**config.mk**
```make
export PLATFORM = ihp-sg13g2
export DESIGN_NAME = udp_rx
export DESIGN_NICKNAME = d
export VERILOG_FILES = /design/src/rtl/udp_rx.sv
export SDC_FILE = /design/constraint.sdc
export NUM_CORES = 1
export LEC_CHECK = 0
export BUFFER_PORTS_ARGS = -buffer_cell sg13g2_buf_1
export CAP_MARGIN = 20
export CORE_UTILIZATION = 57
export DETAILED_ROUTE_END_ITERATION = 8
export PLACE_DENSITY = 0.83
export SYNTH_ARGS = -nofsm -noshare
export SYNTH_HDL_FRONTEND = slang
export SYNTH_SLANG_ARGS = --single-unit
export TNS_END_PERCENT = 50
```
**constraint.sdc**
```tcl
create_clock -name i_clk -period 3.38 [get_ports i_clk]
set_input_delay 0.169 -clock i_clk [delete_from_list [all_inputs] [get_ports i_clk]]
set_output_delay 0.169 -clock i_clk [all_outputs]
set_load 0.1 [all_outputs]
```
**src/rtl/udp_rx.sv**
```systemverilog
// Receive-side UDP layer: parses the 8-byte header, filters on protocol and
// destination port, and streams the payload with one cycle of latency.
module udp_rx #(
  parameter logic [15:0] P_LOCAL_UDP_PORT = 16'h8080,
  parameter bit          P_PORT_FILTER_EN = 1'b1
) (
  input  logic        i_clk,
  input  logic        i_rst,
  input  logic [15:0] i_local_udp_port,
  input  logic        i_local_udp_valid,
  input  logic [7:0]  i_ip_type,
  input  logic [7:0]  i_ip_data,
  input  logic        i_ip_valid,
  input  logic        i_ip_last,
  output logic [7:0]  o_udp_data,
  output logic [15:0] o_udp_len,
  output logic        o_udp_last,
  output logic        o_udp_valid,
  output logic [15:0] o_src_udp_port,
  output logic        o_udp_err
);

  typedef enum logic [1:0] {S_IDLE, S_HEAD, S_DATA, S_DROP} state_t;

  state_t      state_q;
  logic [15:0] cnt_q;
  logic [15:0] local_port_q;
  logic [15:0] src_q;
  logic [7:0]  dst_hi_q;
  logic [15:0] len_q;

  logic [15:0] cnt_d;
  logic [15:0] dst_d;
  logic [15:0] len_d;
  logic        port_miss_d;
  logic        final_byte_d;

  always_comb begin
    cnt_d        = i_ip_last ? 16'd0 : cnt_q + 16'd1;
    dst_d        = {dst_hi_q, i_ip_data};
    len_d        = {len_q[15:8], i_ip_data};
    port_miss_d  = P_PORT_FILTER_EN && (dst_d != local_port_q);
    final_byte_d = (cnt_q == len_q - 16'd1);
  end

  always_ff @(posedge i_clk or posedge i_rst) begin
    if (i_rst) begin
      state_q        <= S_IDLE;
      cnt_q          <= 16'd0;
      local_port_q   <= P_LOCAL_UDP_PORT;
      src_q          <= 16'd0;
      dst_hi_q       <= 8'd0;
      len_q          <= 16'd0;
      o_udp_data     <= 8'd0;
      o_udp_len      <= 16'd0;
      o_udp_last     <= 1'b0;
      o_udp_valid    <= 1'b0;
      o_src_udp_port <= 16'd0;
      o_udp_err      <= 1'b0;
    end else begin
      o_udp_valid <= 1'b0;
      o_udp_last  <= 1'b0;
      o_udp_err   <= 1'b0;

      // The beat-3 compare reads the pre-load value, so a coinciding load
      // only affects later datagrams.
      if (i_local_udp_valid) local_port_q <= i_local_udp_port;

      if (i_ip_valid) begin
        cnt_q <= cnt_d;
        case (state_q)
          S_IDLE: begin
            src_q[15:8] <= i_ip_data;
            if (i_ip_last)              state_q <= S_IDLE;
            else if (i_ip_type == 8'd17) state_q <= S_HEAD;
            else                        state_q <= S_DROP;
          end
          S_HEAD: begin
            case (cnt_q[2:0])
              3'd1: src_q[7:0] <= i_ip_data;
              3'd2: dst_hi_q <= i_ip_data;
              3'd3: if (port_miss_d) state_q <= S_DROP;
              3'd4: len_q[15:8] <= i_ip_data;
              3'd5: begin
                len_q[7:0] <= i_ip_data;
                if (len_d <= 16'd8) state_q <= S_DROP;
              end
              3'd7: begin
                state_q        <= S_DATA;
                o_src_udp_port <= src_q;
                o_udp_len      <= len_q - 16'd8;
              end
              default: ;
            endcase
            // A header cut short by the IP layer is silently discarded.
            if (i_ip_last) state_q <= S_IDLE;
          end
          S_DATA: begin
            o_udp_valid <= 1'b1;
            o_udp_data  <= i_ip_data;
            if (final_byte_d) begin
              o_udp_last <= 1'b1;
              state_q    <= i_ip_last ? S_IDLE : S_DROP;
            end else if (i_ip_last) begin
              o_udp_last <= 1'b1;
              o_udp_err  <= 1'b1;
              state_q    <= S_IDLE;
            end
          end
          S_DROP: begin
            if (i_ip_last) state_q <= S_IDLE;
          end
          default: state_q <= S_IDLE;
        endcase
      end
    end
  end

endmodule

```
==> results.txt, run 1 <==
Outcome -> complete, but fails checks
Failing checks -> fanout limit
Cell row count -> 35
DP HPWL -> 13830 um
Die height -> 168.7 um
Slew @ Worst Pin -> 1.030 ns
Max_cap viols -> 0
Cts bufs inserted -> 49
Placed cells -> 587
Distinct cells, synth -> 33
Tap cell count -> 0
Via count -> 4242
Leak pwr -> 448.1 nW
Skew-Pair Late Insertion Delay -> 0.43 ns
Final antenna-violating net count -> 0
Reg clk slew, reported paths -> 0.03 ns
DP Area -> 10670 um2
Simple-Gate Fraction of Synth Area -> 0.1245
Vias in the first global route -> 4413
Fill cells -> 777
Critical path's slowest cell -> nor4_2
Initial antenna violation count -> 0
Max Clock Freq -> 0.5428 GHz
Area added between synthesis and finish -> 16.29%
Starting Density -> 0.5772
Finish-stage setup viols -> 0
Mean Syn Cell Area -> 19.98 um2
Synth area leader -> dfrbpq_1
CTS sink count -> 117
GR Overflow Total -> 0
1st-iter DRT viols -> 302
Fin area -> 11850 um2
Diodes inserted -> 0
Clk root buf -> buf_4
Die area -> 28460 um2
Slowest stage delay, CP -> 0.37 ns
Via density -> 6.398
DRT Pass-1 Iters -> 4
Syn Inst Count -> 510
Final #Nets -> 691
Post-synthesis mux area share -> 0.1371
Gpl congestion -> 0.5183
Required @ worst endpoint -> 3.67 ns
Pin count of the biggest net entering global routing -> 17
Post-synth net total -> 547
Die W -> 168.7 um
Pins Over Slew Limit -> 0
Post-synth top area share -> 0.5625
Period utilization -> 0.5451
Worst vdd ir -> 3.161 mV
Critical setup path kind -> reg2reg
RSZ-0062 raised after global routing -> no
Routed len/inst -> 29.43 um
# IOs -> 80
Max FO, Critical Path -> 8
Clock Path Buffers -> 3
Largest cells by area after synthesis -> dfrbpq_1, mux2_1, xnor2_1
GRT Util Overall -> 0.09536
Synth Cell Area -> 10190 um2
CP startpoint kind -> register
Total Wirelength -> 19510 um
TritonCTS clock tree -> built
Core Footprint -> 17650 um2
Crit end category -> register
Critical path, cell by cell -> nor4_2, nand4_1, xor2_1, nand3_1, a21oi_1, nand4_1, a21oi_1
Remaining DRCs -> 0
Max-fanout violation count -> 1
Yosys reg bits -> 117
First-pass GRT wire length -> 30800 um
Largest family of logic cells by synthesized area -> multiplexers
Compound-Gate Fraction of Synth Area -> 0.06978
Non-filler instance count after layout -> 663
Clock Skews -> 0.009644 ns
XOR/XNOR Fraction of Synth Area -> 0.05698
Syn. warnings -> 1
Type of the tightest min-delay check -> in2reg
Htree depth -> 5
Setup TNS -> 0 ns
Sequential share of the synthesized area -> 0.5625
# port buffers -> 79
Setup Buffers After CTS -> 0
Final hold viol count -> 0
Slew Limit Headroom -> 0.5894
Min Tclk post-route -> 1.842 ns
CP Data Arrival Time -> 2.13 ns
Share of cells above drive strength 1 -> 0.08296
PD cells -> 324.6 nW/um2
[state kept, by name, summed over array words and instances (netlist names), 8 cells and up]
name            cells
src_q              16
cnt_q              16
local_port_q       16
o_src_udp_port     16
dst_hi_q            8
o_udp_data          8
o_udp_len          16
len_q              16
[worst paths after layout]
| kind | start | to | slack, ns | cells past startpoint |
|---|---|---|---|---|
| max in group asynchronous | i_rst | o_udp_len[5] | 2.32 | 6 |
| min reg2reg | o_udp_len[14] | o_udp_len[14] | 0.31 | 2 |
| min in group asynchronous | i_rst | dst_hi_q[2] | 0.07 | 2 |
| max reg2reg | len_q[3] | state_q[0] | 1.54 | 7 |
| min | i_ip_valid | state_q[1] | 0.03 | 2 |
| max | len_q[3] | state_q[0] | 1.54 | 7 |
[cell usage after synthesis]
master,instances
or2_1,3
nor3_2,2
and2_1,5
buf_1,31
inv_1,22
or3_1,1
nand3b_1,1
nand2_2,1
a22oi_1,6
buf_8,1
nand2_1,29
a221oi_1,1
nor2_1,29
xnor2_1,24
nor2b_1,3
a21oi_1,29
nor4_2,2
xor2_1,16
dfrbpq_1,117
a21o_1,4
buf_16,1
nor3_1,17
buf_2,8
nand4_1,11
mux2_1,77
buf_4,1
nor4_1,12
or3_2,1
nand2b_1,2
nand3_1,10
or4_1,3
o21ai_1,35
and3_1,5
[layer usage]
metal | GRT usage | up-vias | routed length [um]
Metal1 | - | 2151 | -
Metal3 | 0.1400 | 154 | 8096
Metal4 | 0.002724 | 2 | 944
Metal5 | 0 | - | 20
Metal2 | 0.2519 | 1935 | 10450
[critical path, delay by kind of cell, from the launching register on]
kind,cells,cell delay (ns)
flip-flops,1,0.25
XOR/XNOR,1,0.13
AND/OR/NAND/NOR,4,1.06
AO/OA/AOI/OAI,2,0.27
[power by group]
group / internal, W / switching, W
combinational: 0.000186 / 0.000311
clock: 0.000711 / 0.000421
sequential: 0.00212 / 0.0000975
total: 0.00302 / 0.000830
[through the flow]
step	setup slack, ns	util	power, W	hold WS [ns]
final	1.538	0.6712	0.003846	0.02797
after floorplan	0.9977	-	0.002608	0.2456
after CTS	1.591	0.6712	0.003843	0.007685
after global routing	1.386	0.6712	0.003981	0.01943
after global placement	1.672	0.6045	0.002683	0.2923
after detailed placement	1.584	0.6045	0.002708	0.2948
[logic make-up after synthesis]
group / after synthesis
multiplexers: 77
XOR/XNOR: 40
AND/OR/NAND/NOR: 137
buffers and inverters: 64
flip-flops: 117
AO/OA/AOI/OAI: 75
[repair_timing]
action | CTS | global route
hold endpoints to repair | 16 | 0
hold buffers | 16 | 0
gates resized for setup | 0 | 0
[layout by cell type (no fill, tap or decap), drive strengths merged, types with 3 or more instances in the layout]
master       synthesis  final
nor4                14     14
and3                 5      5
and2                 5      5
or4                  3      3
buf                 42    168
dlygate4sd3          0     16
a21oi               29     29
nor2                29     29
nand4               11     11
mux2                77     77
a21o                 4      4
nor2b                3      3
nand2               30     30
nand3               10     10
nor3                19     19
dfrbpq             117    117
a22oi                6      6
o21ai               35     35
xor2                16     16
xnor2               24     24
or2                  3      3
inv                 22     33
[area by class of cell]
cell class	instances	area, um2	area share
Inverter	22	119.8	0.01011
Sequential cell	117	5732	0.4837
Timing Repair Buffer	135	1125	0.09493
Multi-Input combinational cell	329	3957	0.3339
Clock buffer	49	856.4	0.07227
Clock inverter	11	59.88	0.005053
No activity file was read; power rests on OpenSTA's default activity.
==> run 2, diff against run 1 <==
==> constraint.sdc (replaced) <==
create_clock -name i_clk -period 1.7 [get_ports i_clk]
set_input_delay 0.085 -clock i_clk [delete_from_list [all_inputs] [get_ports i_clk]]
set_output_delay 0.085 -clock i_clk [all_outputs]
set_load 0.1 [all_outputs]
==> run 2 against run 1 <==
The flow still finishes with violations (fanout limit). Highest routed layer unchanged. Design area rose by 3.0%. Die area unchanged. Largest cell class unchanged. Largest power group unchanged. Register-to-register slack lost 1.5 ns. Via count increased by 7.9%.
==> results.txt, run 2 (synthesis gave the netlist of run 1 again) <==
Initial antenna violation count -> 0 (unchanged)
Delay-heaviest family, CP -> simple AND/OR/NAND/NOR gates
Final #Nets -> 726 (+5.1%)
Vias in the first global route -> 4585 (+3.9%)
CP startpoint -> len_q[4]
R2R depth -> 8 (+1)
Routed len/inst -> 29.95 um (+1.8%)
Required @ worst endpoint -> 2.00 ns (-1.67 ns)
Max Clock Freq -> 0.6152 GHz (+13%)
Htree depth -> 5 (unchanged)
Slew Limit Headroom -> 0.8272 (+0.2378)
Hold Startpoint -> i_ip_data[7]
PD cells -> 631.5 nW/um2 (+95%)
Reg clk slew, reported paths -> 0.03 ns (about the same)
RSZ-0062 raised after global routing -> yes
Cts bufs inserted -> 49 (unchanged)
DP HPWL -> 14350 um (+3.7%)
CTS sink count -> 117 (unchanged)
Via count -> 4577 (+7.9%)
Clk root buf -> buf_4
Gpl congestion -> 0.5284 (+1.9%)
Area added between synthesis and finish -> 19.80%
# port buffers -> 79 (unchanged)
Die area -> 28460 um2 (unchanged)
Worst vdd ir -> 5.205 mV (+65%)
Clock Skews -> 0.01222 ns (+0.002576 ns)
Metal3 wire length -> 8660 um (+7.0%)
Commonest non-fill, non-tap cells in the layout -> buf_1, dfrbpq_1, mux2_1
Setup TNS -> 0 ns (unchanged)
CTS resizes -> 0 (unchanged)
Slowest stage delay, CP -> 0.26 ns (-0.11 ns)
Final hold viol count -> 0 (unchanged)
Critical setup path kind -> reg2reg
GR Overflow Total -> 0 (unchanged)
Placed cells -> 610 (+3.9%)
Storage element area -> 5732 um2 (unchanged)
Crit end category -> register
Period utilization -> 0.9562 (+0.4112)
Critical path's slowest cell -> nor4_2
Slew @ Worst Pin -> 0.4332 ns (-0.5963 ns)
Reg2reg setup slack -> 0.07 ns (-1.46 ns)
Metal4 routed wirelength -> 1256 um (+33%)
First-pass GRT wire length -> 32700 um (+6.1%)
Fill cells -> 752 (-3.2%)
Skew-Pair Late Insertion Delay -> 0.42 ns (about the same)
Tap cell count -> 0 (unchanged)
Die height -> 168.7 um (unchanged)
Commonest non-fill, non-tap cell in the layout -> buf_1
Final worst slack -> 0.07443 ns (-1.463 ns)
Max FO, Critical Path -> 6 (-2)
Metal2 WL -> 10980 um (+5.0%)
Hold endpoint -> len_q[7]
Outcome -> complete, but fails checks
CP Data Arrival Time -> 1.92 ns (-0.21 ns)
Pins Over Slew Limit -> 0 (unchanged)
Pin count of the biggest net entering global routing -> 17 (unchanged)
Max-fanout violation count -> 1 (unchanged)
Critical path, cell by cell -> nor4_2, buf_1, nand2_2, or4_1, nor3_1, nor2b_1, xnor2_1, a21oi_1
Hold Path Depth -> 3 (+1)
Via density -> 6.557 (+2.5%)
CP startpoint kind -> register
Diodes inserted -> 0 (unchanged)
Pre-CTS WS -> 0.09563 ns (-1.488 ns)
Cell row count -> 35 (unchanged)
1st-iter DRT viols -> 288 (-4.6%)
TritonCTS clock tree -> built
Max_cap viols -> 0 (unchanged)
R2r startpoint -> len_q[4]
Bufs and invs on worst path -> 1 (+1)
Failing checks -> fanout limit
Type of the tightest min-delay check -> in2reg
Starting Density -> 0.5772 (unchanged)
Final antenna-violating net count -> 0 (unchanged)
Die W -> 168.7 um (unchanged)
DRT Pass-1 Iters -> 4 (unchanged)
GRT Util Overall -> 0.1004 (+0.004991)
Min Tclk post-route -> 1.626 ns (-0.2167 ns)
Clock Path Buffers -> 3 (unchanged)
Reg-to-Reg End -> o_udp_len[15]
Leak pwr -> 430.6 nW (-3.9%)
Remaining DRCs -> 0 (unchanged)
Multi-input gate area -> 3957 um2 (unchanged)
# IOs -> 80 (unchanged)
Share of cells above drive strength 1 -> 0.09312 (+0.01017)
Finish-stage setup viols -> 0 (unchanged)
Core Footprint -> 17650 um2 (unchanged)
Non-filler instance count after layout -> 698 (+5.3%)
Total Wirelength -> 20910 um (+7.1%)
run 2: changes by cell type in the layout (fill, tap and decap cells not counted), sizes merged:
cell         before  now
buf             168  197
dlygate4sd3      16   22
run 2: what timing repair did:
action,in CTS,in global routing
setup buffers,0,6
endpoints found under the setup margin,0,4
hold endpoints to repair,20,0
hold buffers,22,0
run 2: per-stage QoR:
step | total power, W | hold slack (ns) | area (um2) | utilization
floorplan | 0.005171 | 0.1616 | 10190 | -
global placement | 0.005339 | 0.2230 | 10870 | 0.6158
detailed placement | 0.005376 | 0.2239 | 10880 | 0.6162
CTS | 0.007681 | 0.01070 | 12150 | 0.6885
global route | 0.007970 | 0.01005 | 12210 | 0.6915
finish | 0.007708 | 0.01777 | 12210 | 0.6915
run 2: area by class of cell:
cell class,count,share of cell area
clock buffers,49,0.07015
flip-flops and latches,117,0.4695
multi-input cells,329,0.3242
repair buffers,170,0.1213
inverters,22,0.009958
clock inverters,11,0.004905
run 2: where the power goes:
group,switching (W),total [W],internal [W]
Sequential,0.000187,0.00440,0.00421
Combinational,0.000633,0.00102,0.000392
Clock,0.000872,0.00229,0.00141
Total,0.00169,0.00771,0.00602
run 2: layer usage:
metal | track usage | share of wire | vias up
Metal5 | 0 | 0.00053 | -
Metal1 | - | - | 2231
Metal2 | 0.2658 | 0.53 | 2136
Metal3 | 0.1433 | 0.41 | 204
Metal4 | 0.007371 | 0.060 | 6
run 2: worst max-delay path by stage:
stage                     slack (ns)  depth (start not counted)       endpoint
after floorplan                 0.21                          9      o_udp_err
after global placement          0.21                          7      o_udp_err
after detailed placement         0.1                          8  o_udp_len[15]
after CTS                       0.03                          7      o_udp_err
after global routing           -0.05                          8  o_udp_len[15]
final                           0.07                          8  o_udp_len[15]
run 2: worst min-delay path: stages:
cell and delay, ns:
buf_1 0.18, nand2_1 0.07, o21ai_1 0.05
==> run 3, diff against run 2 <==
==> constraint.sdc (replaced) <==
create_clock -name i_clk -period 1.7 [get_ports i_clk]
set_input_delay 0.425 -clock i_clk [delete_from_list [all_inputs] [get_ports i_clk]]
set_output_delay 0.425 -clock i_clk [all_outputs]
set_load 0.1 [all_outputs]
==> run 3 against run 2 <==
The run still ends with fanout limit unresolved. Combinational power about the same. Critical path type unchanged. Final cell count down 2.9%. Worst hold slack better by 0.12 ns. Sequential power about the same. Critical path depth up 1. Clock power about the same. Maximum frequency down 1.3%. Die area unchanged. Power down 0.47%.
==> results.txt, run 3 (synthesis gave the netlist of run 1 again) <==
Die W -> 168.7 um (unchanged)
Total Wirelength -> 20250 um (-3.2%)
Via density -> 6.559 (about the same)
Type of the tightest min-delay check -> in2reg
Die area -> 28460 um2 (unchanged)
R2R depth -> 9 (+1)
TritonCTS clock tree -> built
Commonest non-fill, non-tap cells in the layout -> buf_1, dfrbpq_1, mux2_1
Starting Density -> 0.5772 (unchanged)
Cell row count -> 35 (unchanged)
Cts hold-fix bufs -> 0 (-100%)
R2r startpoint -> len_q[0]
Reg clk slew, reported paths -> 0.04 ns (about the same)
Pin count of the biggest net entering global routing -> 17 (unchanged)
Reg2reg setup slack -> 0.05 ns (-0.02 ns)
Critical setup path kind -> reg2reg
Hold WS -> 0.1346 ns (+0.1168 ns)
Min Tclk post-route -> 1.646 ns (+0.02077 ns)
PD cells -> 646.0 nW/um2 (+2.3%)
CTS sink count -> 117 (unchanged)
Cts bufs inserted -> 49 (unchanged)
Tap cell count -> 0 (unchanged)
Slew @ Worst Pin -> 0.4306 ns (-0.002623 ns)
CP Data Arrival Time -> 1.94 ns (+0.02 ns)
DRT Pass-1 Iters -> 4 (unchanged)
Failing checks -> fanout limit
Max_cap viols -> 0 (unchanged)
# IOs -> 80 (unchanged)
Via count -> 4447 (-2.8%)
Final worst slack -> 0.05366 ns (-0.02077 ns)
Initial antenna violation count -> 0 (unchanged)
Slew Limit Headroom -> 0.8283 (+0.001046)
Setup TNS -> 0 ns (unchanged)
Final antenna-violating net count -> 0 (unchanged)
Htree depth -> 5 (unchanged)
Area added between synthesis and finish -> 16.56%
GRT Util Overall -> 0.09686 (-0.003491)
Crit end category -> register
Max-fanout violation count -> 1 (unchanged)
Required @ worst endpoint -> 2.00 ns (about the same)
Skew-Pair Late Insertion Delay -> 0.42 ns (about the same)
Clk root buf -> buf_4
DP HPWL -> 14690 um (+2.4%)
Max Clock Freq -> 0.6074 GHz (-1.3%)
Finish-stage setup viols -> 0 (unchanged)
Final #Nets -> 706 (-2.8%)
Share of cells above drive strength 1 -> 0.1003 (+0.007172)
CP startpoint kind -> register
Power after layout -> 0.007672 W (-0.47%)
Reg-to-Reg End -> state_q[0]
Pins Over Slew Limit -> 0 (unchanged)
Pre-CTS WS -> 0.07357 ns (-0.02206 ns)
Period utilization -> 0.9684 (+0.01222)
Clock Path Buffers -> 3 (unchanged)
Max FO, Critical Path -> 6 (unchanged)
Die height -> 168.7 um (unchanged)
Remaining DRCs -> 0 (unchanged)
Gpl congestion -> 0.5151 (-2.5%)
Core Footprint -> 17650 um2 (unchanged)
Final hold viol count -> 0 (unchanged)
Clock Skews -> 0.01015 ns (-0.002071 ns)
Commonest non-fill, non-tap cell in the layout -> buf_1
First-pass GRT wire length -> 31280 um (-4.3%)
Vias in the first global route -> 4465 (-2.6%)
GR Overflow Total -> 0 (unchanged)
Crit path to -> state_q[0]
Leak pwr -> 445.9 nW (+3.5%)
Routed len/inst -> 29.86 um (-0.30%)
Diodes inserted -> 0 (unchanged)
# port buffers -> 79 (unchanged)
Outcome -> complete, but fails checks
CP startpoint -> len_q[0]
1st-iter DRT viols -> 309 (+7.3%)
Worst vdd ir -> 6.145 mV (+18%)
-- run 3: changes by cell type in the layout (fill, tap and decap cells not counted), sizes merged --
| cell | previous run | this run |
|---|---|---|
| buf | 197 | 199 |
| dlygate4sd3 | 22 | 0 |
-- run 3: final cells by class --
| class | instances | area, um2 |
|---|---|---|
| repair buffers | 150 | 1143 |
| clock buffers | 49 | 856.4 |
| clock inverters | 11 | 59.88 |
| fillers | 767 | 5777 |
| inverters | 22 | 121.6 |
| multi-input cells | 329 | 3964 |
| flip-flops and latches | 117 | 5732 |
-- run 3: worst min-delay path by stage --
stage,start,endpoint,depth (start not counted)
6_report,i_local_udp_port[7],local_port_q[7],2
5_1_grt,i_local_udp_port[7],local_port_q[7],2
4_1_cts,i_local_udp_port[7],local_port_q[7],2
3_5_place_dp,o_udp_len[15],o_udp_len[15],2
3_3_place_gp,o_udp_len[9],o_udp_len[9],2
2_1_floorplan,cnt_q[13],cnt_q[13],1
-- run 3: critical path: stages (launching register included) --
cell and delay [ns]:
dfrbpq_1 0.24, nor3_2 0.21, buf_1 0.18, a21oi_1 0.14, nor4_1 0.20, a21oi_1 0.08
nor3_1 0.13, nand4_1 0.14, buf_4 0.12, a21oi_1 0.08
-- run 3: power by group --
group	internal, W	switching (W)	total [W]
logic	0.000364	0.000640	0.00100
clock network	0.00141	0.000869	0.00228
registers	0.00421	0.000173	0.00438
-- run 3: metrics by stage --
step           instance area [um2]    util  std cells
3_3_place_gp                 10920  0.6188        615
5_1_grt                      11880  0.6728        678
6_report                     11880  0.6728        678
2_1_floorplan                10190       -        510
3_5_place_dp                 10920  0.6188        615
4_1_cts                      11840  0.6707        675
-- run 3: repair_timing --
item	CTS	global route
resized for setup	0	1
setup buffers	0	3
endpoints found under the setup margin	0	4
-- run 3: per-layer routing --
layer | GRT usage | wire length [um] | vias to the layer above
Metal1 | - | - | 2181
Metal2 | 0.2536 | 10580 | 2081
Metal3 | 0.1418 | 8477 | 180
Metal4 | 0.005448 | 1153 | 5
Metal5 | 0 | 31 | -
